This design was run with modified .lib files in place of the original ASAP7 PDK's. Gate delays, capacitances and power were changed (see the excerpt below), so these are not the results of the original ASAP7. The PDK's .lef, .gds and wire RC files are unchanged.

$ cat src/rtl/spi_pwm_channel_bank_if.sv
// spi_pwm_channel_bank_if: received-byte stream and chip select feeding the PWM channel bank.
interface spi_pwm_channel_bank_if;
   logic [7:0] rx_byte;
   logic       rx_rdy;
   logic       cs_n;
   modport master (output rx_byte, rx_rdy, cs_n);
   modport slave  (input  rx_byte, rx_rdy, cs_n);
endinterface

$ cat src/rtl/spi_pwm_channel_bank.sv
// spi_pwm_channel_bank: loads NUM_CH PWM duties from 0xA5-headed SPI frames, applied only at counter wrap.
// Define SPI_PWM_CHECKSUM_EN to require a trailing modulo-256 checksum byte per frame.
module spi_pwm_channel_bank #(
   parameter int NUM_CH = 4,
   parameter int DUTY_W = 8
) (
   input  logic                  clk,
   input  logic                  reset,
   spi_pwm_channel_bank_if.slave spi,
   output logic [NUM_CH-1:0]     pwm_out,
   output logic                  frame_ok,
   output logic                  frame_err,
   output logic                  busy
);
   localparam int BPC = (DUTY_W + 7) / 8;
   localparam int NB  = NUM_CH * BPC;
   localparam int BCW = NB > 1 ? $clog2(NB) : 1;
   localparam logic [BCW-1:0] LAST = BCW'(NB - 1);
`ifdef SPI_PWM_CHECKSUM_EN
   typedef enum logic [1:0] {IDLE, DATA, CSUM, DONE} state_t;
`else
   typedef enum logic [1:0] {IDLE, DATA, DONE} state_t;
`endif
   state_t            st;
   logic [BCW-1:0]    bc;
   logic [7:0]        stg  [NB];
   logic [DUTY_W-1:0] pend [NUM_CH];
   logic [DUTY_W-1:0] act  [NUM_CH];
   logic [DUTY_W-1:0] sdut [NUM_CH];
   logic [DUTY_W-1:0] cnt;
   logic              pend_v;
   logic              wrap;
   logic              csum_bad;
   logic              drop;
`ifdef SPI_PWM_CHECKSUM_EN
   logic [7:0]        sum;
   assign csum_bad = st == CSUM && spi.rx_rdy && spi.rx_byte != sum;
`else
   assign csum_bad = 1'b0;
`endif
   assign wrap = &cnt;
   assign busy = st != IDLE;
   // cs_n high mid-frame wins over a same-cycle byte
   assign drop = (st != IDLE && st != DONE && spi.cs_n) || csum_bad;
   for (genvar c = 0; c < NUM_CH; c++) begin : g_ch
      logic [8*BPC-1:0] w;
      for (genvar b = 0; b < BPC; b++) begin : g_b
         assign w[8*(BPC-1-b) +: 8] = stg[c*BPC+b];
      end
      assign sdut[c] = w[DUTY_W-1:0];
   end
   always_ff @(posedge clk) begin
      if (reset) begin
         st        <= IDLE;
         bc        <= '0;
         pend_v    <= 1'b0;
         frame_ok  <= 1'b0;
         frame_err <= 1'b0;
         for (int i = 0; i < NB; i++) stg[i] <= '0;
         for (int i = 0; i < NUM_CH; i++) pend[i] <= '0;
`ifdef SPI_PWM_CHECKSUM_EN
         sum       <= '0;
`endif
      end else begin
         frame_ok  <= 1'b0;
         frame_err <= drop;
         if (wrap) pend_v <= 1'b0;
         if (drop) begin
            st <= IDLE;
            for (int i = 0; i < NB; i++) stg[i] <= '0;
         end else begin
            case (st)
               IDLE: if (spi.rx_rdy && spi.rx_byte == 8'hA5) begin
                  st <= DATA;
                  bc <= '0;
`ifdef SPI_PWM_CHECKSUM_EN
                  sum <= '0;
`endif
               end
               DATA: if (spi.rx_rdy) begin
                  stg[bc] <= spi.rx_byte;
                  bc      <= bc + 1'b1;
`ifdef SPI_PWM_CHECKSUM_EN
                  sum     <= sum + spi.rx_byte;
                  if (bc == LAST) st <= CSUM;
`else
                  if (bc == LAST) st <= DONE;
`endif
               end
`ifdef SPI_PWM_CHECKSUM_EN
               CSUM: if (spi.rx_rdy) st <= DONE;
`endif
               DONE: begin
                  // a DONE on the wrap cycle re-arms pend_v, deferring to the next wrap
                  for (int i = 0; i < NUM_CH; i++) pend[i] <= sdut[i];
                  pend_v   <= 1'b1;
                  frame_ok <= 1'b1;
                  st       <= IDLE;
               end
               default: st <= IDLE;
            endcase
         end
      end
   end
   always_ff @(posedge clk) begin
      if (reset) begin
         cnt     <= '0;
         pwm_out <= '0;
         for (int i = 0; i < NUM_CH; i++) act[i] <= '0;
      end else begin
         cnt <= cnt + 1'b1;
         for (int i = 0; i < NUM_CH; i++) begin
            pwm_out[i] <= cnt < act[i];
            if (wrap && pend_v) act[i] <= pend[i];
         end
      end
   end
endmodule

$ cat src/flat_wrapper.sv
// flat-port wrapper written by rule: the top's interface ports become plain ports
module spi_pwm_channel_bank_flat 
#(
   parameter int NUM_CH = 4,
   parameter int DUTY_W = 8
)
  (clk, reset, pwm_out, frame_ok, frame_err, busy, spi_rx_byte, spi_rx_rdy, spi_cs_n);
  spi_pwm_channel_bank_if spi_i ();
  input  logic clk;
  input  logic reset;
  output logic [NUM_CH-1:0] pwm_out;
  output logic frame_ok;
  output logic frame_err;
  output logic busy;
  input wire logic [$bits(spi_i.rx_byte)-1:0] spi_rx_byte;
  input wire logic [$bits(spi_i.rx_rdy)-1:0] spi_rx_rdy;
  input wire logic [$bits(spi_i.cs_n)-1:0] spi_cs_n;
  assign spi_i.rx_byte = spi_rx_byte;
  assign spi_i.rx_rdy = spi_rx_rdy;
  assign spi_i.cs_n = spi_cs_n;
  spi_pwm_channel_bank #(.NUM_CH(NUM_CH), .DUTY_W(DUTY_W)) u_core (.clk(clk), .reset(reset), .spi(spi_i), .pwm_out(pwm_out), .frame_ok(frame_ok), .frame_err(frame_err), .busy(busy));
endmodule
$ cat config.mk
export PLATFORM = asap7
export DESIGN_NAME = spi_pwm_channel_bank_flat
export DESIGN_NICKNAME = d
export VERILOG_FILES = /design/src/rtl/spi_pwm_channel_bank_if.sv /design/src/rtl/spi_pwm_channel_bank.sv /design/src/flat_wrapper.sv
export SDC_FILE = /design/constraint.sdc
export NUM_CORES = 1
export LEC_CHECK = 0
export ABC_AREA = 1
export BUFFER_PORTS_ARGS = -buffer_cell BUFx2_ASAP7_75t_R
export CORE_MARGIN = 1
export CORE_UTILIZATION = 45
export CORNER = TC
export DETAILED_ROUTE_END_ITERATION = 8
export PLACE_DENSITY = 0.72
export REMOVE_ABC_BUFFERS = 1
export SLEW_MARGIN = 40
export SYNTH_ARGS = -nofsm -noshare
export SYNTH_HDL_FRONTEND = slang
export SYNTH_SLANG_ARGS = --single-unit
export TC_NLDM_LIB_FILES = /design/modified/asap7sc7p5t_AO_RVT_TT_nldm_211120.lib /design/modified/asap7sc7p5t_INVBUF_RVT_TT_nldm_220122.lib /design/modified/asap7sc7p5t_OA_RVT_TT_nldm_211120.lib /design/modified/asap7sc7p5t_SIMPLE_RVT_TT_nldm_211120.lib /design/modified/asap7sc7p5t_SEQ_RVT_TT_nldm_220123.lib
$ cat constraint.sdc
# times in ps, capacitances in fF
create_clock -name clk -period 300 [get_ports clk]
set_clock_uncertainty 5 [all_clocks]
set_input_delay 15 -clock clk [delete_from_list [all_inputs] [get_ports clk]]
set_output_delay 15 -clock clk [all_outputs]
set_load 2 [all_outputs]
$ cat asap7_excerpts/config.mk
# Some lines of asap7/config.mk
# The design's config.mk overrides what is set with ?=.
export DONT_USE_CELLS          = *x1p*_ASAP7* *xp*_ASAP7*
export DONT_USE_CELLS          += SDF* ICG*
export IO_PLACER_H             ?= M4
export IO_PLACER_V             ?= M5
export MIN_ROUTING_LAYER       ?= M2
export MIN_CLK_ROUTING_LAYER   ?= M4
export MAX_ROUTING_LAYER       ?= M7
$ cat asap7_excerpts/tech.lef
# Some lines of asap7/lef/asap7_tech_1x_201209.lef
LAYER M1
  TYPE ROUTING ;
  DIRECTION VERTICAL ;
  PITCH 0.036 ;
  WIDTH 0.018 ;
END M1
LAYER M2
  TYPE ROUTING ;
  DIRECTION HORIZONTAL ;
  WIDTH 0.018 ;
  PITCH 0.045 0.036 ;
END M2
LAYER M3
  TYPE ROUTING ;
  DIRECTION VERTICAL ;
  PITCH 0.036 ;
  WIDTH 0.018 ;
END M3
LAYER M4
  TYPE ROUTING ;
  DIRECTION HORIZONTAL ;
  PITCH 0.048 ;
  WIDTH 0.024 ;
END M4
LAYER M5
  TYPE ROUTING ;
  DIRECTION VERTICAL ;
  PITCH 0.048 ;
  WIDTH 0.024 ;
END M5
LAYER M6
  TYPE ROUTING ;
  DIRECTION HORIZONTAL ;
  PITCH 0.064 ;
  WIDTH 0.032 ;
END M6
LAYER M7
  TYPE ROUTING ;
  DIRECTION VERTICAL ;
  PITCH 0.064 ;
  WIDTH 0.032 ;
  TYPE ROUTING ;
  DIRECTION VERTICAL ;
END M7
# Some lines of asap7/lef/asap7sc7p5t_28_R_1x_220121a.lef
SITE asap7sc7p5t
  CLASS CORE ;
  SIZE 0.054 BY 0.270 ;
END asap7sc7p5t
$ cat asap7_excerpts/setRC.tcl
# Some lines of asap7/setRC.tcl
# kohm/um and fF/um, for estimates until the routed wires are extracted.
set_layer_rc -layer M2 -resistance 4.62311E-02 -capacitance 1.84542E-01
set_layer_rc -layer M3 -resistance 3.63251E-02 -capacitance 1.53955E-01
set_layer_rc -layer M4 -resistance 2.03083E-02 -capacitance 1.89434E-01
set_layer_rc -layer M5 -resistance 1.93005E-02 -capacitance 1.71593E-01
set_layer_rc -layer M6 -resistance 1.18619E-02 -capacitance 1.76146E-01
set_layer_rc -layer M7 -resistance 1.25311E-02 -capacitance 1.47030E-01
set_wire_rc -signal -resistance 3.23151E-02 -capacitance 1.73323E-01
set_wire_rc -clock -resistance 5.13971E-02 -capacitance 1.44549E-01
$ cat asap7_excerpts/modified/cells.lib
/* Modified .lib (not the original ASAP7 values) */
/* Excerpt of the modified library that the flow read. It holds, for a selection of cell families,
   the type with the most total area after synthesis (run 1). It also covers part of the worst setup
   path after layout (run 1). Some of that path's arcs have their delay table, with only the index
   points near the path's slews and loads. Further tables are examples, with their first few index
   points only. All files have the units and conditions of the first. Other cells, attributes and
   tables are omitted. */
/* /design/modified/asap7sc7p5t_AO_RVT_TT_nldm_211120.lib (modified) */
library (asap7sc7p5t_AO_RVT_TT_nldm_211120) {
  delay_model : table_lookup;
  capacitive_load_unit (1,ff);
  leakage_power_unit : "1pW";
  time_unit : "1ps";
  voltage_unit : "1V";
  nom_voltage : 0.7;
  lu_table_template (delay_template_7x7_x1) {
    variable_1 : input_net_transition;
    variable_2 : total_output_net_capacitance;
  }
  cell (AO22x1_ASAP7_75t_R) {
    area : 0.13122;
    leakage_power () {
      value : 93.2237;
    }
    pin (Y) {
      direction : output;
      function : "(A1 * A2) + (B1 * B2)";
      max_capacitance : 46.08;
      timing () {
        related_pin : "A1";
        timing_sense : positive_unate;
        timing_type : combinational;
        cell_rise (delay_template_7x7_x1) {
          index_1 ("5, 10, 20");
          index_2 ("0.72, 1.44, 2.88");
          values ( \
            "18.7136, 21.9094, 27.4906", \
            "19.7679, 22.9612, 28.5424", \
            "21.8233, 25.0093, 30.5931" \
          );
        }
      }
    }
    pin (A1) {
      direction : input;
      capacitance : 0.321026;
      rise_capacitance : 0.321026;
      fall_capacitance : 0.320553;
    }
    pin (A2) {
      direction : input;
      capacitance : 0.351375;
      rise_capacitance : 0.347663;
      fall_capacitance : 0.351375;
    }
    pin (B1) {
      direction : input;
      capacitance : 0.341362;
      rise_capacitance : 0.341362;
      fall_capacitance : 0.336767;
    }
    pin (B2) {
      direction : input;
      capacitance : 0.36416;
      rise_capacitance : 0.36416;
      fall_capacitance : 0.363986;
    }
  }
}
/* /design/modified/asap7sc7p5t_INVBUF_RVT_TT_nldm_220122.lib (modified) */
library (asap7sc7p5t_INVBUF_RVT_TT_nldm_211120) {
  lu_table_template (delay_template_7x7_x1) {
    variable_1 : input_net_transition;
    variable_2 : total_output_net_capacitance;
  }
  power_lut_template (power_template_7x7_x1) {
    variable_1 : input_transition_time;
    variable_2 : total_output_net_capacitance;
  }
  cell (BUFx3_ASAP7_75t_R) {
    area : 0.08748;
    pin (Y) {
      direction : output;
      function : "A";
      max_capacitance : 92.16;
      timing () {
        related_pin : "A";
        timing_sense : positive_unate;
        timing_type : combinational;
        cell_fall (delay_template_7x7_x1) {
          index_1 ("5, 10, 20");
          index_2 ("23.04, 46.08, 92.16");
          values ( \
            "35.2504, 56.2975, 98.259", \
            "36.7026, 57.763, 99.7357", \
            "39.6159, 60.6541, 102.624" \
          );
        }
      }
    }
    pin (A) {
      direction : input;
      capacitance : 0.528856;
      rise_capacitance : 0.528856;
      fall_capacitance : 0.528835;
    }
  }
  cell (BUFx6f_ASAP7_75t_R) {
    area : 0.1458;
    leakage_power () {
      value : 302.861;
    }
    pin (Y) {
      direction : output;
      function : "A";
      max_capacitance : 184.32;
    }
    pin (A) {
      direction : input;
      capacitance : 1.01041;
      rise_capacitance : 1.00942;
      fall_capacitance : 1.01041;
    }
  }
  cell (INVx1_ASAP7_75t_R) {
    area : 0.04374;
    leakage_power () {
      value : 29.1605;
    }
    pin (Y) {
      direction : output;
      function : "!A";
      max_capacitance : 46.08;
      internal_power () {
        related_pin : "A";
        rise_power (power_template_7x7_x1) {
          index_1 ("5, 10");
          index_2 ("0.72, 1.44, 2.88");
          values ( \
            "0.124008, 0.127252, 0.129444", \
            "0.118562, 0.121623, 0.12256" \
          );
        }
      }
    }
    pin (A) {
      direction : input;
      capacitance : 0.626127;
      rise_capacitance : 0.626127;
      fall_capacitance : 0.625843;
    }
  }
  cell (INVx2_ASAP7_75t_R) {
    area : 0.05832;
    pin (Y) {
      direction : output;
      function : "!A";
      max_capacitance : 92.16;
      timing () {
        related_pin : "A";
        timing_sense : negative_unate;
        timing_type : combinational;
        cell_rise (delay_template_7x7_x1) {
          index_1 ("40, 80");
          index_2 ("2.88, 5.76, 11.52");
          values ( \
            "23.8994, 33.0953, 47.1242", \
            "32.4187, 45.3394, 64.1041" \
          );
        }
      }
    }
    pin (A) {
      direction : input;
      capacitance : 1.20474;
      rise_capacitance : 1.20474;
      fall_capacitance : 1.20353;
    }
  }
}
/* /design/modified/asap7sc7p5t_OA_RVT_TT_nldm_211120.lib (modified) */
library (asap7sc7p5t_OA_RVT_TT_nldm_211120) {
  lu_table_template (delay_template_7x7_x1) {
    variable_1 : input_net_transition;
    variable_2 : total_output_net_capacitance;
  }
  cell (OAI21x1_ASAP7_75t_R) {
    area : 0.11664;
    leakage_power () {
      value : 68.6416;
    }
    pin (Y) {
      direction : output;
      function : "(!A1 * !A2) + (!B)";
      max_capacitance : 46.08;
      timing () {
        related_pin : "A1";
        timing_sense : negative_unate;
        timing_type : combinational;
        cell_rise (delay_template_7x7_x1) {
          index_1 ("5, 10, 20");
          index_2 ("0.72, 1.44");
          values ( \
            "12.8112, 16.3449", \
            "14.6923, 18.2615", \
            "18.594, 22.3485" \
          );
        }
      }
    }
    pin (A1) {
      direction : input;
      capacitance : 0.800928;
      rise_capacitance : 0.800928;
      fall_capacitance : 0.789876;
    }
    pin (A2) {
      direction : input;
      capacitance : 0.685798;
      rise_capacitance : 0.685798;
      fall_capacitance : 0.685744;
    }
    pin (B) {
      direction : input;
      capacitance : 0.900497;
      rise_capacitance : 0.898956;
      fall_capacitance : 0.900497;
    }
  }
}
/* /design/modified/asap7sc7p5t_SIMPLE_RVT_TT_nldm_211120.lib (modified) */
library (asap7sc7p5t_SIMPLE_RVT_TT_nldm_211120) {
  lu_table_template (delay_template_7x7_x1) {
    variable_1 : input_net_transition;
    variable_2 : total_output_net_capacitance;
  }
  power_lut_template (power_template_7x7_x1) {
    variable_1 : input_transition_time;
    variable_2 : total_output_net_capacitance;
  }
  cell (AND3x1_ASAP7_75t_R) {
    area : 0.08748;
    leakage_power () {
      value : 55.418;
    }
    pin (Y) {
      direction : output;
      function : "(A * B * C)";
      max_capacitance : 46.08;
      timing () {
        related_pin : "A";
        timing_sense : positive_unate;
        timing_type : combinational;
        cell_rise (delay_template_7x7_x1) {
          index_1 ("5, 10");
          index_2 ("0.72, 1.44");
          values ( \
            "28.2551, 33.1344", \
            "29.9267, 34.867" \
          );
        }
      }
    }
    pin (A) {
      direction : input;
      capacitance : 0.460009;
      rise_capacitance : 0.4595;
      fall_capacitance : 0.460009;
    }
    pin (B) {
      direction : input;
      capacitance : 0.431352;
      rise_capacitance : 0.431352;
      fall_capacitance : 0.422059;
    }
    pin (C) {
      direction : input;
      capacitance : 0.430786;
      rise_capacitance : 0.430786;
      fall_capacitance : 0.420636;
    }
  }
  cell (MAJx2_ASAP7_75t_R) {
    area : 0.13122;
    leakage_power () {
      value : 137.649;
    }
    pin (Y) {
      direction : output;
      function : "(A * B) + (A * C) + (B * C)";
      max_capacitance : 92.16;
      timing () {
        related_pin : "A";
        timing_sense : positive_unate;
        timing_type : combinational;
        cell_rise (delay_template_7x7_x1) {
          index_1 ("5, 10, 20");
          index_2 ("1.44, 2.88, 5.76");
          values ( \
            "20.28, 23.8787, 29.9889", \
            "21.6605, 25.252, 31.3619", \
            "24.6877, 28.2651, 34.3743" \
          );
        }
      }
    }
    pin (A) {
      direction : input;
      capacitance : 0.543832;
      rise_capacitance : 0.543501;
      fall_capacitance : 0.543832;
    }
    pin (B) {
      direction : input;
      capacitance : 1.02622;
      rise_capacitance : 1.01808;
      fall_capacitance : 1.02622;
    }
    pin (C) {
      direction : input;
      capacitance : 0.872699;
      rise_capacitance : 0.872699;
      fall_capacitance : 0.871942;
    }
  }
  cell (NAND2x2_ASAP7_75t_R) {
    area : 0.1458;
    pin (Y) {
      direction : output;
      function : "(!A) + (!B)";
      max_capacitance : 92.16;
      timing () {
        related_pin : "A";
        timing_sense : negative_unate;
        timing_type : combinational;
        cell_rise (delay_template_7x7_x1) {
          index_1 ("5, 10");
          index_2 ("1.44, 2.88, 5.76");
          values ( \
            "8.55564, 11.0756, 15.8194", \
            "9.96124, 12.4468, 17.3387" \
          );
        }
      }
    }
    pin (A) {
      direction : input;
      capacitance : 1.38388;
      rise_capacitance : 1.38388;
      fall_capacitance : 1.33023;
    }
    pin (B) {
      direction : input;
      capacitance : 1.46845;
      rise_capacitance : 1.46746;
      fall_capacitance : 1.46845;
    }
  }
  cell (NAND3x1_ASAP7_75t_R) {
    area : 0.16038;
    leakage_power () {
      value : 64.3423;
    }
    pin (Y) {
      direction : output;
      function : "(!A) + (!B) + (!C)";
      max_capacitance : 46.08;
      timing () {
        related_pin : "C";
        timing_sense : negative_unate;
        timing_type : combinational;
        cell_fall (delay_template_7x7_x1) {
          index_1 ("20, 40");
          index_2 ("1.44, 2.88");
          values ( \
            "11.7521, 15.2455", \
            "13.92, 17.7624" \
          );
        }
      }
      internal_power () {
        related_pin : "C";
        rise_power (power_template_7x7_x1) {
          index_1 ("5, 10");
          index_2 ("0.72, 1.44");
          values ( \
            "0.512465, 0.512415", \
            "0.502772, 0.505189" \
          );
        }
      }
    }
    pin (A) {
      direction : input;
      capacitance : 0.931378;
      rise_capacitance : 0.930593;
      fall_capacitance : 0.931378;
    }
    pin (B) {
      direction : input;
      capacitance : 0.907438;
      rise_capacitance : 0.907438;
      fall_capacitance : 0.869162;
    }
    pin (C) {
      direction : input;
      capacitance : 0.86976;
      rise_capacitance : 0.86976;
      fall_capacitance : 0.82787;
    }
  }
  cell (NOR2x2_ASAP7_75t_R) {
    area : 0.1458;
    leakage_power () {
      value : 157.561;
    }
    pin (Y) {
      direction : output;
      function : "(!A * !B)";
      max_capacitance : 92.16;
      timing () {
        related_pin : "A";
        timing_sense : negative_unate;
        timing_type : combinational;
        cell_rise (delay_template_7x7_x1) {
          index_1 ("5, 10");
          index_2 ("1.44, 2.88");
          values ( \
            "12.5349, 16.3793", \
            "14.5394, 18.4088" \
          );
        }
      }
    }
    pin (A) {
      direction : input;
      capacitance : 1.83425;
      rise_capacitance : 1.76951;
      fall_capacitance : 1.83425;
    }
    pin (B) {
      direction : input;
      capacitance : 1.94829;
      rise_capacitance : 1.94829;
      fall_capacitance : 1.94134;
    }
  }
  cell (OR2x2_ASAP7_75t_R) {
    area : 0.08748;
    pin (Y) {
      direction : output;
      function : "(A) + (B)";
      max_capacitance : 92.16;
      timing () {
        related_pin : "B";
        timing_sense : positive_unate;
        timing_type : combinational;
        cell_fall (delay_template_7x7_x1) {
          index_1 ("40, 80");
          index_2 ("1.44, 2.88");
          values ( \
            "24.9496, 27.5564", \
            "31.2413, 33.9645" \
          );
        }
      }
    }
    pin (A) {
      direction : input;
      capacitance : 0.445911;
      rise_capacitance : 0.436003;
      fall_capacitance : 0.445911;
    }
    pin (B) {
      direction : input;
      capacitance : 0.458272;
      rise_capacitance : 0.458272;
      fall_capacitance : 0.457212;
    }
  }
  cell (OR3x1_ASAP7_75t_R) {
    area : 0.08748;
    leakage_power () {
      value : 104.714;
    }
    pin (Y) {
      direction : output;
      function : "(A) + (B) + (C)";
      max_capacitance : 46.08;
    }
    pin (A) {
      direction : input;
      capacitance : 0.520528;
      rise_capacitance : 0.520528;
      fall_capacitance : 0.518683;
    }
    pin (B) {
      direction : input;
      capacitance : 0.486695;
      rise_capacitance : 0.476734;
      fall_capacitance : 0.486695;
    }
    pin (C) {
      direction : input;
      capacitance : 0.486946;
      rise_capacitance : 0.476056;
      fall_capacitance : 0.486946;
    }
  }
  cell (OR4x1_ASAP7_75t_R) {
    area : 0.10206;
    pin (Y) {
      direction : output;
      function : "(A) + (B) + (C) + (D)";
      max_capacitance : 46.08;
      timing () {
        related_pin : "A";
        timing_sense : positive_unate;
        timing_type : combinational;
        cell_fall (delay_template_7x7_x1) {
          index_1 ("10, 20, 40");
          index_2 ("0.72, 1.44");
          values ( \
            "24.4083, 27.4606", \
            "26.156, 29.215", \
            "30.4554, 33.4928" \
          );
        }
      }
    }
    pin (A) {
      direction : input;
      capacitance : 0.524634;
      rise_capacitance : 0.524634;
      fall_capacitance : 0.521398;
    }
    pin (B) {
      direction : input;
      capacitance : 0.485632;
      rise_capacitance : 0.476145;
      fall_capacitance : 0.485632;
    }
    pin (C) {
      direction : input;
      capacitance : 0.482044;
      rise_capacitance : 0.472586;
      fall_capacitance : 0.482044;
    }
    pin (D) {
      direction : input;
      capacitance : 0.499164;
      rise_capacitance : 0.488217;
      fall_capacitance : 0.499164;
    }
  }
  cell (XNOR2x2_ASAP7_75t_R) {
    area : 0.16038;
    leakage_power () {
      value : 241.268;
    }
    pin (Y) {
      direction : output;
      function : "(A * B) + (!A * !B)";
      max_capacitance : 92.16;
      timing () {
        related_pin : "A";
        timing_sense : positive_unate;
        timing_type : combinational;
        when : "B";
        cell_rise (delay_template_7x7_x1) {
          index_1 ("5, 10");
          index_2 ("1.44, 2.88");
          values ( \
            "21.2269, 24.8092", \
            "22.3461, 25.928" \
          );
        }
      }
    }
    pin (A) {
      direction : input;
      capacitance : 0.787851;
      rise_capacitance : 0.784398;
      fall_capacitance : 0.787851;
    }
    pin (B) {
      direction : input;
      capacitance : 0.761682;
      rise_capacitance : 0.761682;
      fall_capacitance : 0.676974;
    }
  }
}
/* /design/modified/asap7sc7p5t_SEQ_RVT_TT_nldm_220123.lib (modified) */
library (asap7sc7p5t_SEQ_RVT_TT_nldm_220123) {
  lu_table_template (delay_template_7x7) {
    variable_1 : input_net_transition;
    variable_2 : total_output_net_capacitance;
  }
  power_lut_template (passive_power_template_7x1) {
    variable_1 : input_transition_time;
  }
  cell (DFFHQNx1_ASAP7_75t_R) {
    area : 0.2916;
    leakage_power () {
      value : 186.087;
    }
    pin (QN) {
      direction : output;
      function : "IQN";
      max_capacitance : 46.08;
      timing () {
        related_pin : "CLK";
        timing_sense : non_unate;
        timing_type : rising_edge;
        cell_fall (delay_template_7x7) {
          index_1 ("10, 20, 40");
          index_2 ("5.76, 11.52, 23.04");
          values ( \
            "68.7232, 88.1121, 123.992", \
            "71.8011, 91.1967, 127.07", \
            "77.0932, 96.5032, 132.367" \
          );
        }
      }
    }
    pin (CLK) {
      direction : input;
      capacitance : 0.488978;
      rise_capacitance : 0.488701;
      fall_capacitance : 0.488978;
      internal_power () {
        when : "(!D * !QN)";
        fall_power (passive_power_template_7x1) {
          index_1 ("5, 10");
          values ( \
            "0.4935, 0.490548" \
          );
        }
      }
    }
    pin (D) {
      direction : input;
      capacitance : 0.575587;
      rise_capacitance : 0.575587;
      fall_capacitance : 0.572377;
    }
    ff (IQN,IQNN) {
      clocked_on : "CLK";
      next_state : "!D";
    }
  }
}
Results with the modified .lib:
Yosys cells after proc, flatten, opt, wreduce, memory -nomap -nowiden:

Memory sizes are Yosys's and may differ from the RTL's.
Cells that the tools add are included.

* logic and storage cells: 91
* register bits: 19
* bits in writable memories: 96
* memories kept: 3

Memories
* u_core.act: depth 4, width 8, rd ports 4, clocked after memory_dff 0, write ports 4, RTL line spi_pwm_channel_bank.sv:28 `logic [DUTY_W-1:0] act [NUM_CH];`
* u_core.pend: depth 4, width 8, rd ports 4, clocked after memory_dff 0, write ports 4, RTL line spi_pwm_channel_bank.sv:27 `logic [DUTY_W-1:0] pend [NUM_CH];`
* u_core.stg: depth 4, width 8, rd ports 4, clocked after memory_dff 0, write ports 4, RTL line spi_pwm_channel_bank.sv:26 `logic [7:0] stg [NB];`

* multiplexer cells: 42
* $add $sub $neg: 2
* eq/ne operators: 8
* bitwise operators: 13
* $lt $le $gt $ge: 4
* reductions and logical operators: 12

Operators with widths (count)
* $mux 8: 13
* $lt 8x8->1: 4
* $mux 1: 21
* $mux 2: 6
* $or 1x1->1: 12
* $add 8x1->8 const B: 1
* $eq 8x8->1 const B: 1
* $pmux 2 s2: 2
* $reduce_and 8->1: 1
* $reduce_or 8->1: 1
* $eq 2x2->1 const B: 2
* $logic_and 1x1->1: 4
* $ne 2x1->1 const B: 2
* $ne 2x2->1 const B: 2
* $reduce_and 4->1: 1
* $reduce_bool 2->1: 2
* $reduce_and 3->1: 1
* $add 2x1->2 const B: 1
* $eq 2x1->1 const B: 1
* $logic_not 2->1: 1
* $reduce_or 2->1: 1
* $not 1->1: 1

Logic depth before layout (Yosys ltp):

Gate-level depths: netlist (run 1).

* word-level depth: 8
* depth in mapped cells: 8
* gate-level depth less buffers: 7

Worst setup path before layout (run 1):

OpenSTA, ideal clock, no wires.

* path type: register to register
* start point: reg u_core.st[0]
* end point: mem u_core.stg[0][0]
* period minus slack after synthesis: 221.1 ps
* arrival: 198.5 ps
* cell stages (with the launch flop): 8
* data required time: 277.5 ps
* setup time: 17.5 ps
* slack: 78.9 ps
* path through: DFFHQNx1 INVx2 AO21x1 BUFx6f OR3x2 BUFx6f OR3x1 NAND2x2

RTL lines
* start, declared: RTL line spi_pwm_channel_bank.sv:24 `state_t st;`
* start signal, assigned: RTL line spi_pwm_channel_bank.sv:54 `st <= IDLE;`
* start signal, assigned: RTL line spi_pwm_channel_bank.sv:69 `st <= IDLE;`
* start signal, assigned: RTL line spi_pwm_channel_bank.sv:74 `st <= DATA;`
* end, declared: RTL line spi_pwm_channel_bank.sv:26

Use of the excerpt's cells after synthesis (run 1):

Cells by type
* DFFHQNx1: count 115, total area 33.534 µm²
* NAND3x1: count 57, total area 9.142 µm²
* INVx1: count 140, total area 6.124 µm²
* NAND2x2: count 38, total area 5.540 µm²
* AO22x1: count 40, total area 5.249 µm²
* OR3x1: count 36, total area 3.149 µm²
* OR2x2: count 32, total area 2.799 µm²
* BUFx6f: count 10, total area 1.458 µm²
* OAI21x1: count 10, total area 1.166 µm²
* XNOR2x2: count 7, total area 1.123 µm²
* MAJx2: count 6, total area 0.787 µm²
* AND3x1: count 8, total area 0.700 µm²
* NOR2x2: count 3, total area 0.437 µm²
* OR4x1: count 3, total area 0.306 µm²
* BUFx3: count 3, total area 0.262 µm²
* INVx2: count 4, total area 0.233 µm²
* types not in the excerpt (12): count 160, total area 14.944 µm²
* total: count 672, total area 86.955 µm²

Cell delays on the worst setup path of the routed design (run 1):

Extracted parasitics: loads include the wires, and delays are computed at the effective capacitance, not at the whole load.

* path type: register to register
* clock arrival at the launching flip-flop: 63.2 ps

Arc by arc
* DFFHQNx1: pins CLK -> QN, transitions rise -> fall, wire delay to the input 0.0 ps, slew at the input 10.8 ps, load 6.02 fF, cell delay 69.3 ps
* INVx2: pins A -> Y, transitions fall -> rise, wire delay to the input 1.2 ps, slew at the input 53.3 ps, load 4.44 fF, cell delay 32.2 ps
* NAND3x1: pins C -> Y, transitions rise -> fall, wire delay to the input 0.5 ps, slew at the input 39.9 ps, load 2.75 fF, cell delay 17.3 ps
* OR4x1: pins A -> Y, transitions fall -> fall, wire delay to the input 0.3 ps, slew at the input 21.6 ps, load 1.34 fF, cell delay 29.1 ps
* BUFx3: pins A -> Y, transitions fall -> fall, wire delay to the input 0.1 ps, slew at the input 14.5 ps, load 26.64 fF, cell delay 34.2 ps
* OR2x2: pins B -> Y, transitions fall -> fall, wire delay to the input 13.1 ps, slew at the input 72.3 ps, load 1.44 fF, cell delay 30.0 ps
* NAND2x2: pins A -> Y, transitions fall -> rise, wire delay to the input 0.1 ps, slew at the input 9.9 ps, load 0.78 fF, cell delay 8.8 ps

* arrival: 299.4 ps
* data required time: 345.4 ps
* slack: 46.1 ps

Results with the modified .lib:
==> results of run 1 <==
==> timing repair <==
item | in CTS | in global routing
hold endpoints to repair | 38 | 0
setup buffers | 0 | 0
hold buffers | 34 | 0
==> cell usage after synthesis <==
cell type | instances | area, µm²
AND2x2 | 5 | 0.437
NOR2x1 | 1 | 0.0875
AO21x1 | 9 | 0.787
BUFx6f | 10 | 1.46
OR3x1 | 36 | 3.15
INVx1 | 140 | 6.12
AOI22x1 | 3 | 0.437
NOR2x2 | 3 | 0.437
AO22x1 | 40 | 5.25
NAND2x2 | 38 | 5.54
XNOR2x2 | 7 | 1.12
OAI21x1 | 10 | 1.17
DFFHQNx1 | 115 | 33.5
AOI21x1 | 18 | 2.10
OR4x1 | 3 | 0.306
BUFx3 | 3 | 0.262
NAND3x1 | 57 | 9.14
BUFx4f | 4 | 0.467
XOR2x2 | 4 | 0.642
INVx2 | 4 | 0.233
AND3x1 | 8 | 0.700
INVx5 | 1 | 0.102
MAJx2 | 6 | 0.787
BUFx2 | 16 | 1.17
OR2x2 | 32 | 2.80
OA21x2 | 3 | 0.306
OR3x2 | 1 | 0.102
NAND2x1 | 95 | 8.31
==> kinds of logic (layout without fill, tap and decap cells) <==
| family | count (synthesis) | in the layout |
|---|---|---|
| compound gates | 83 | 83 |
| fa+ha+maj | 6 | 6 |
| flops | 115 | 115 |
| simple gates | 279 | 279 |
| buf+inv | 178 | 238 |
| xor+xnor | 11 | 11 |
==> where the power goes <==
part / internal (mW) / total [mW] / switching (mW)
Sequential: 0.396 / 0.398 / 0.00143
Clock: 0.466 / 0.652 / 0.186
Combinational: 0.0194 / 0.0400 / 0.0206
==> registers in the layout, summed over array words and instances (netlist names) <==
register	cells
u_core.pend_v	1
u_core.cnt	8
u_core.st	2
u_core.frame_ok	1
u_core.pwm_out	4
u_core.frame_err	1
u_core.pend	32
u_core.stg	32
u_core.act	32
u_core.bc	2
==> per-layer routing <==
metal,share of wire (%),vias up
M7,0,-
M6,0,0
M5,1.9,0
M4,5.0,26
M3,51,126
M2,42,2747
M1,-,2184
==> layout make-up <==
cell class,instances,area share [%]
Multi-Input combinational cell,379,45.1
Sequential cell,115,34.7
Inverter,145,6.69
Clock buffer,24,4.95
Timing Repair Buffer,62,4.89
Tap cell,102,3.08
Clock inverter,7,0.528
==> cells in the final DEF, fill, tap and decap left out <==
master,instances
AND2x2,5
AND3x1,8
AO21x1,9
AO22x1,40
AOI21x1,18
AOI22x1,3
BUFx10,16
BUFx16f,3
BUFx2,52
BUFx3,9
BUFx4,4
BUFx6f,2
DFFHQNx1,115
INVx1,140
INVx2,8
INVx4,2
INVx5,2
MAJx2,6
NAND2x1,95
NAND2x2,38
NAND3x1,57
NOR2x1,1
NOR2x2,3
OA21x2,3
OAI21x1,10
OR2x2,32
OR3x1,36
OR3x2,1
OR4x1,3
XNOR2x2,7
XOR2x2,4
==> through the flow <==
step	total power [mW]	cell area, µm²	setup TNS (ps)	hold slack, ps
2_1_floorplan	0.429	83.6	-1168	4.70
3_3_place_gp	0.440	88.8	0	31.0
3_5_place_dp	0.441	88.8	0	31.0
4_1_cts	1.10	96.6	0	1.51
5_1_grt	1.11	96.6	0	0.841
6_report	1.09	96.6	0	3.27
==> tightest hold or removal path, delay by kind of cell <==
| kind | cells | cell delay (ps) |
|---|---|---|
| buffers and inverters | 4 | 55 |
| AOI/OAI and AO/OA | 1 | 16 |
==> worst paths after layout <==
path,start,to,cells after the start
setup / recovery,u_core.cnt[4],u_core.act[1][0],6
hold / removal,spi_rx_byte[6],u_core.stg[3][6],5
setup reg to reg,u_core.cnt[4],u_core.act[1][0],6
hold reg to reg,u_core.pend[1][1],u_core.act[1][1],2
==> impl_metrics.env, run 1 <==
export IMPL_crit_required_ps=345
export IMPL_ff_latch_area_um2=33.5
export IMPL_io_pins=19
export IMPL_clock_latency_ps=66
export IMPL_gp_congestion=0.538
export IMPL_finalWirelength_um=1330
export IMPL_placementRows=51
export IMPL_cts_max_level=4
export IMPL_drv_cap=0
export IMPL_avgSynthCellArea_um2=0.129
export IMPL_dp_hpwl_um=986
export IMPL_cts_sinks=115
export IMPL_grt_max_degree=34
export IMPL_area_delta_synth_final_pct=11.1
export IMPL_synthDistinctLibCells=28
export IMPL_slew_headroom_pct=69.7
export IMPL_grt_pass1_wl_um=2270
export IMPL_wl_m3_um=682
export IMPL_ant_nets=0
export IMPL_syn_inst=672
export IMPL_gr_usage_m3_pct=14.3
export IMPL_vias_per_cell=6.09
export IMPL_drtIter0Drc=66
export IMPL_critPathArrivalTime_ps=299
export IMPL_synthAdderAreaFrac_pct=0.905
export IMPL_m4_length_um=67
export IMPL_clockRootBuffer="BUFx4"
export IMPL_fmax_mhz=3940
export IMPL_die_area_um2=253
export IMPL_gr_usage_m2_pct=16.0
export IMPL_syn_cell_area_um2=87.0
export IMPL_path_buf_inv=2
export IMPL_ys_ff_latch=115
export IMPL_layout_min_cycle_time_ps=254
export IMPL_vias=5083
export IMPL_slew_violations=0
export IMPL_ys_warn_count=1
export IMPL_fin_nets=732
export IMPL_first_global_vias=4931
export IMPL_synth_xor_area_share_pct=2.03
export IMPL_worst_slack_ps=46.1
export IMPL_crit_path_cell_trace="INVx2 -> NAND3x1 -> OR4x1 -> BUFx3 -> OR2x2 -> NAND2x2"
export IMPL_grt_overflow=0
export IMPL_first_pass_iters=3
export IMPL_grt_util_m4_pct=1.96
export IMPL_diodes=0
export IMPL_final_cell_count_no_fill=834
export IMPL_setup_viol=0
export IMPL_cp_slowest_cell="DFFHQNx1"
export IMPL_fp_dieH_um=15.9
export IMPL_numCtsBuffers=17
export IMPL_power_density_nw_per_um2=11300
export IMPL_drive_gt1_share_pct=26.9
export IMPL_cts_resized=0
export IMPL_start_kind="flop"
export IMPL_dp_cells=769
export IMPL_critPathTopFamily="simple AND/OR/NAND/NOR gates"
export IMPL_multi_input_area_um2=43.6
export IMPL_crit_fanout=33
export IMPL_min_period_over_period_pct=84.6
export IMPL_r2r_setup_slack_ps=46
export IMPL_clockBufferDepth=2
export IMPL_crit_type="flop to flop"
export IMPL_wl_per_cell_um=1.60
export IMPL_path_clk_slew_ps=11
export IMPL_setup_worst_path_end_class="flop"
export IMPL_status="complete, no violations"
export IMPL_pre_cts_ws_ps=51.4
export IMPL_power_leakage_nw=66.2
export IMPL_n_fill_cell=910
export IMPL_grt_use_total_pct=7.05
export IMPL_core_area_um2=190
export IMPL_cts_tree="done"
export IMPL_hp_class="input port to flop"
export IMPL_grt_setup_unrepaired="false"
export IMPL_worst_ir_drop_vdd_v=0.00519
export IMPL_synthSimpleGateAreaFrac_pct=35.7
export IMPL_io_buffers=18
export IMPL_ys_seq_area_share_pct=38.6
export IMPL_worstMarginPinSlew_ps=97.0
export IMPL_synth_compound_area_share_pct=11.6
export IMPL_top_usage_layer="M2"
export IMPL_cpPeakStageDelay_ps=69
export IMPL_start_util_pct=45.7
export IMPL_dieWidth_um=15.9
export IMPL_hold_viol_final=0
export IMPL_wl_m2_um=558
export IMPL_final_util_pct=50.7
export IMPL_drcViolationCount=0
export IMPL_synth_comb_area_leader="simple AND/OR/NAND/NOR gates"
No activity file was read; power rests on OpenSTA's default activity.
==> run 2: changes to the inputs <==
==> constraint.sdc (replaced) <==
# times in ps, capacitances in fF
create_clock -name clk -period 250 [get_ports clk]
set_clock_uncertainty 5 [all_clocks]
set_input_delay 12.5 -clock clk [delete_from_list [all_inputs] [get_ports clk]]
set_output_delay 12.5 -clock clk [all_outputs]
set_load 2 [all_outputs]
Results with the modified .lib:
==> impl_metrics.env, run 2 (synthesis results as in run 1) <==
export IMPL_status="complete, no violations"
export IMPL_drtIter0Drc=93
export IMPL_worst_r2r_cell_count=7
export IMPL_r2r_setup_slack_ps=25
export IMPL_grt_use_total_pct=7.03
export IMPL_drive_gt1_share_pct=27.7
export IMPL_fmax_mhz=4450
export IMPL_power_leakage_nw=67.5
export IMPL_die_area_um2=253
export IMPL_worst_slack_ps=25.4
export IMPL_p_seq_share_pct=36.1
export IMPL_dieWidth_um=15.9
export IMPL_area_delta_synth_final_pct=12.3
export IMPL_crit_path_cell_trace="INVx2 -> AO21x1 -> INVx5 -> NAND2x1 -> INVx1 -> AO22x1 -> BUFx2"
export IMPL_comb_power_share_pct=3.7
export IMPL_setup_viol=0
export IMPL_postCtsSetupRepairBufs=0
export IMPL_p_sw_share_pct=20.0
export IMPL_crit_required_ps=297
export IMPL_wl_per_cell_um=1.58
export IMPL_clockBufferDepth=2
export IMPL_worst_ir_drop_vdd_v=0.00489
export IMPL_slew_violations=0
export IMPL_path_clk_slew_ps=12
export IMPL_reg_top3="u_core.act (32), u_core.pend (32), u_core.stg (32)"
export IMPL_grt_pass1_wl_um=2270
export IMPL_fp_dieH_um=15.9
export IMPL_start_kind="flop"
export IMPL_finalWirelength_um=1330
export IMPL_switching_power_mw=0.264
export IMPL_ant_nets=0
export IMPL_start_util_pct=45.7
export IMPL_drv_cap=0
export IMPL_fin_nets=739
export IMPL_first_pass_iters=3
export IMPL_r2r_end="u_core.stg[3][5]"
export IMPL_pre_cts_ws_ps=29.8
export IMPL_vias=5075
export IMPL_clockRootBuffer="BUFx4"
export IMPL_cp_slowest_cell="DFFHQNx1"
export IMPL_io_buffers=18
export IMPL_grt_max_degree=35
export IMPL_setup_worst_path_end_class="flop"
export IMPL_numCtsBuffers=17
export IMPL_first_global_vias=5043
export IMPL_n_fill_cell=905
export IMPL_holdPathStages=5
export IMPL_dp_hpwl_um=1010
export IMPL_worstHoldStart="spi_rx_byte[1]"
export IMPL_min_to="u_core.stg[3][1]"
export IMPL_drcViolationCount=0
export IMPL_worstMarginPinSlew_ps=92.3
export IMPL_power_density_nw_per_um2=13500
export IMPL_crit_fanout=8
export IMPL_io_pins=19
export IMPL_diodes=0
export IMPL_cpPeakStageDelay_ps=53
export IMPL_hp_class="input port to flop"
export IMPL_layout_min_cycle_time_ps=225
export IMPL_cts_tree="done"
export IMPL_vias_per_cell=6.03
export IMPL_grt_setup_unrepaired="false"
export IMPL_reg2reg_from="u_core.st[0]"
export IMPL_hold_viol_final=0
export IMPL_crit_type="flop to flop"
export IMPL_slew_headroom_pct=71.2
export IMPL_cts_max_level=4
export IMPL_final_cell_mix="140 x INVx1, 115 x DFFHQNx1, 95 x NAND2x1, 57 x NAND3x1, 53 x BUFx2"
export IMPL_grt_overflow=0
export IMPL_power_frac_clock_pct=60.1
export IMPL_min_period_over_period_pct=89.8
export IMPL_gp_congestion=0.543
export IMPL_cts_resized=0
export IMPL_holdWs_ps=2.68
export IMPL_cts_sinks=115
export IMPL_critPathArrivalTime_ps=272
export IMPL_layout_commonest_cell="INVx1"
export IMPL_intPower_mw=1.06
export IMPL_core_area_um2=190
export IMPL_clock_latency_ps=65
export IMPL_placementRows=51
-- run 2: through the flow --
step                utilization, %  TNS (ps)  cells  area [µm²]  power [mW]
floorplan                        -     -2782    639        83.6       0.515
global placement              47.0         0    775        89.4       0.529
detailed placement            47.0         0    775        89.4       0.529
CTS                           51.3         0    842        97.6        1.33
global route                  51.3         0    842        97.6        1.35
finish                        51.3         0    842        97.6        1.32
-- run 2: how the worst max path moves through the flow --
stage,startpoint,to,slack [ps]
4_1_cts,u_core.st[0],u_core.stg[3][2],26
6_report,u_core.st[0],u_core.stg[3][5],25
2_1_floorplan,u_core.cnt[3],u_core.act[0][0],-87
5_1_grt,u_core.st[0],u_core.stg[3][3],15
3_3_place_gp,u_core.st[0],u_core.stg[2][1],34
3_5_place_dp,u_core.st[0],u_core.stg[0][1],30
-- run 2: what timing repair did --
item,4_1_cts,5_1_grt
hold endpoints to repair,38,0
hold buffers,35,0
setup endpoints to repair,0,0
-- run 2: worst max-delay path, delay by kind of cell (launching register included) --
family / cells / cell delay [ps]
buf+inv: 4 / 73
compound gates: 2 / 70
flops: 1 / 53
simple gates: 1 / 8
-- run 2: final cells by class --
type / instances / area, µm² / share of cell area, %
multi-input cells: 379 / 43.6 / 44.7
flip-flops and latches: 115 / 33.5 / 34.4
inverters: 145 / 6.46 / 6.62
repair buffers: 69 / 5.38 / 5.51
clock buffers: 23 / 4.68 / 4.79
well taps: 102 / 2.97 / 3.05
clock inverters: 9 / 0.977 / 1.00
-- run 2: power by group through the flow --
stage | logic (mW) | clock network (mW) | registers, mW
final | 0.0493 | 0.794 | 0.477
after global placement | 0.0401 | 0 | 0.488
after global routing | 0.0519 | 0.820 | 0.476
after floorplan | 0.0242 | 0 | 0.490
after CTS | 0.0495 | 0.801 | 0.477
after detailed placement | 0.0408 | 0 | 0.488
-- run 2: metal layers --
metal / wire length, µm / GRT usage, % / up-vias / share of wire, %
M1: - / - / 2199 / -
M2: 551 / 15.4 / 2710 / 41
M3: 686 / 14.7 / 142 / 52
M4: 63 / 1.79 / 24 / 4.7
M5: 29 / 2.22 / 0 / 2.2
M6: 0 / 0 / 0 / 0
M7: 0 / 0 / - / 0
==> run 3: changes to the inputs <==
--- a/config.mk
+++ b/config.mk
@@ -5,7 +5,6 @@
 export SDC_FILE = /design/constraint.sdc
 export NUM_CORES = 1
 export LEC_CHECK = 0
-export ABC_AREA = 1
 export BUFFER_PORTS_ARGS = -buffer_cell BUFx2_ASAP7_75t_R
 export CORE_MARGIN = 1
 export CORE_UTILIZATION = 45
@@ -13,7 +12,6 @@
 export DETAILED_ROUTE_END_ITERATION = 8
 export PLACE_DENSITY = 0.72
 export REMOVE_ABC_BUFFERS = 1
-export SLEW_MARGIN = 40
 export SYNTH_ARGS = -nofsm -noshare
 export SYNTH_HDL_FRONTEND = slang
 export SYNTH_SLANG_ARGS = --single-unit
Results with the modified .lib:
==> impl_metrics.env, run 3 <==
export IMPL_synthDistinctLibCells=33
export IMPL_numCtsBuffers=17
export IMPL_first_pass_iters=3
export IMPL_grt_max_degree=40
export IMPL_wl_per_cell_um=1.89
export IMPL_grt_use_total_pct=7.17
export IMPL_avgSynthCellArea_um2=0.148
export IMPL_n_fill_cell=707
export IMPL_multi_input_area_um2=30.9
export IMPL_synth_most_common_cell="DFFHQNx1"
export IMPL_clock_latency_ps=63
export IMPL_vias=4208
export IMPL_fmax_mhz=4080
export IMPL_setup_worst_path_end="u_core.stg[0][6]"
export IMPL_synth_area_leader_cell="DFFHQNx1"
export IMPL_grt_pass1_wl_um=1920
export IMPL_crit_start="u_core.st[0]"
export IMPL_status="complete, no violations"
export IMPL_r2r_end="u_core.stg[0][6]"
export IMPL_ys_seq_area_share_pct=48.1
export IMPL_start_kind="flop"
export IMPL_critPathArrivalTime_ps=294
export IMPL_min_period_over_period_pct=98.0
export IMPL_final_util_pct=52.4
export IMPL_place_area_um2=72.6
export IMPL_power_leakage_nw=57.5
export IMPL_reg2reg_from="u_core.st[0]"
export IMPL_final_cell_mix="115 x DFFHQNx1, 68 x OAI21x1, 45 x INVx1, 41 x BUFx2, 40 x OR3x1"
export IMPL_fin_nets=525
export IMPL_drive_gt1_share_pct=33.9
export IMPL_ys_ff_latch=115
export IMPL_cts_max_level=4
export IMPL_postCtsSetupRepairBufs=0
export IMPL_hp_class="input port to flop"
export IMPL_dieWidth_um=14.4
export IMPL_synth_flop_cell="DFFHQNx1"
export IMPL_vias_per_cell=6.84
export IMPL_worstMarginPinSlew_ps=96.1
export IMPL_clockBufferDepth=2
export IMPL_finalWirelength_um=1160
export IMPL_dp_hpwl_um=837
export IMPL_synth_common_cells="115 x DFFHQNx1, 68 x OAI21x1, 45 x INVx1, 40 x OR3x1, 32 x OAI22x1"
export IMPL_ant_nets=0
export IMPL_slew_violations=0
export IMPL_async_reset_ff_share_pct=0
export IMPL_start_util_pct=46.2
export IMPL_layout_min_cycle_time_ps=245
export IMPL_first_global_vias=4022
export IMPL_io_pins=19
export IMPL_layout_commonest_cell="DFFHQNx1"
export IMPL_setup_worst_path_end_class="flop"
export IMPL_hold_viol_final=0
export IMPL_worst_ir_drop_vdd_v=0.00519
export IMPL_netlist_top_cells_area="DFFHQNx1 48%, OAI21x1 11%, OAI22x1 6.7%"
export IMPL_fp_dieH_um=14.4
export IMPL_crit_fanout=8
export IMPL_drtIter0Drc=126
export IMPL_syn_cell_area_um2=69.8
export IMPL_reg_top3="u_core.act (32), u_core.pend (32), u_core.stg (32)"
export IMPL_syn_inst=470
export IMPL_ys_warn_count=1
export IMPL_die_area_um2=209
export IMPL_design_area_um2=79.1
export IMPL_diodes=0
export IMPL_path_clk_slew_ps=11
export IMPL_grt_setup_unrepaired="false"
export IMPL_drv_cap=0
export IMPL_cts_tree="done"
export IMPL_power_density_nw_per_um2=15700
export IMPL_grt_overflow=0
export IMPL_placementRows=45
export IMPL_holdWs_ps=0.0807
export IMPL_slew_headroom_pct=70.0
export IMPL_area_delta_synth_final_pct=13.5
export IMPL_ff_latch_area_um2=33.5
export IMPL_io_buffers=18
export IMPL_gp_congestion=0.527
export IMPL_wl_m2_um=507
export IMPL_r2r_setup_slack_ps=5
export IMPL_core_area_um2=151
export IMPL_clockRootBuffer="BUFx4"
export IMPL_synth_top_cell_area_share_pct=48.1
export IMPL_setup_viol=0
export IMPL_worst_r2r_cell_count=5
export IMPL_wl_m3_um=569
export IMPL_drcViolationCount=0
export IMPL_m4_length_um=60
export IMPL_crit_required_ps=298
export IMPL_cts_sinks=115
export IMPL_crit_type="flop to flop"
run 3: cell count changes in the layout (fill, tap and decap cells not counted), sizes merged, moves of 34 or more:
cell / delta
OR3: +34
INV: -100
NAND2: -129
AO22: -36
NAND3: -57
OAI21: +58
run 3: kinds of logic (layout without fill, tap and decap cells):
| group | after synthesis | count (layout) | synth area share, % |
|---|---|---|---|
| fa+ha+maj | 8 | 8 | 1.51 |
| flops | 115 | 115 | 48.1 |
| xor+xnor | 11 | 11 | 2.53 |
| buf+inv | 85 | 140 | 7.73 |
| simple gates | 115 | 115 | 15.7 |
| compound gates | 136 | 136 | 24.4 |
run 3: metrics by stage:
step | cells | TNS [ps] | worst slack (ps) | power, mW
floorplan | 433 | -740 | -25.8 | 0.504
global placement | 561 | 0 | 12.6 | 0.519
detailed placement | 561 | 0 | 5.88 | 0.519
CTS | 615 | 0 | 2.02 | 1.25
global route | 615 | 0 | 0.00314 | 1.27
finish | 615 | 0 | 4.88 | 1.24
run 3: power breakdown:
part           internal (mW)  total [mW]  switching, mW
Clock                  0.522       0.728          0.207
Combinational         0.0184      0.0387         0.0203
Sequential             0.476       0.476       0.000607
Total                   1.02        1.24          0.228
run 3: layout make-up:
type / instances / share of cell area (%)
Inverter: 48 / 2.73
Clock buffer: 26 / 5.80
Multi-Input combinational cell: 270 / 39.0
Timing Repair Buffer: 61 / 6.43
Sequential cell: 115 / 42.4
Tap cell: 90 / 3.32
Clock inverter: 5 / 0.368
run 3: worst min-delay path by stage:
| stage | end | start | slack (ps) | depth (start not counted) |
|---|---|---|---|---|
| after floorplan | u_core.act[1][2] | reset | 14 | 2 |
| final | u_core.stg[3][7] | spi_rx_byte[7] | 0.08 | 4 |
| after global routing | u_core.stg[0][7] | spi_rx_byte[7] | 0.8 | 4 |
| after detailed placement | u_core.frame_err | spi_cs_n | 35 | 2 |
| after CTS | u_core.stg[3][7] | spi_rx_byte[7] | 0.2 | 4 |
| after global placement | u_core.frame_err | spi_cs_n | 35 | 2 |
run 3: repair_timing:
item / 4_1_cts / 5_1_grt
endpoints found under the setup margin: 0 / 16
hold buffers: 23 / 0
hold endpoints to repair: 35 / 0
resized for setup: 0 / 2
run 3: layer usage:
metal | global-route usage [%] | vias to the layer above | part of all wire, %
M7 | 0 | - | 0
M6 | 0 | 0 | 0
M5 | 2.59 | 0 | 2.3
M4 | 2.02 | 25 | 5.2
M3 | 13.6 | 146 | 49
M2 | 16.9 | 2310 | 44
M1 | - | 1727 | -
run 3: critical path, stage by stage, from the launching register on:
cell,delay [ps]
DFFHQNx1,56
INVx2,19
AND4x1,55
AND4x2,67
OR3x1,20
OAI21x1,13
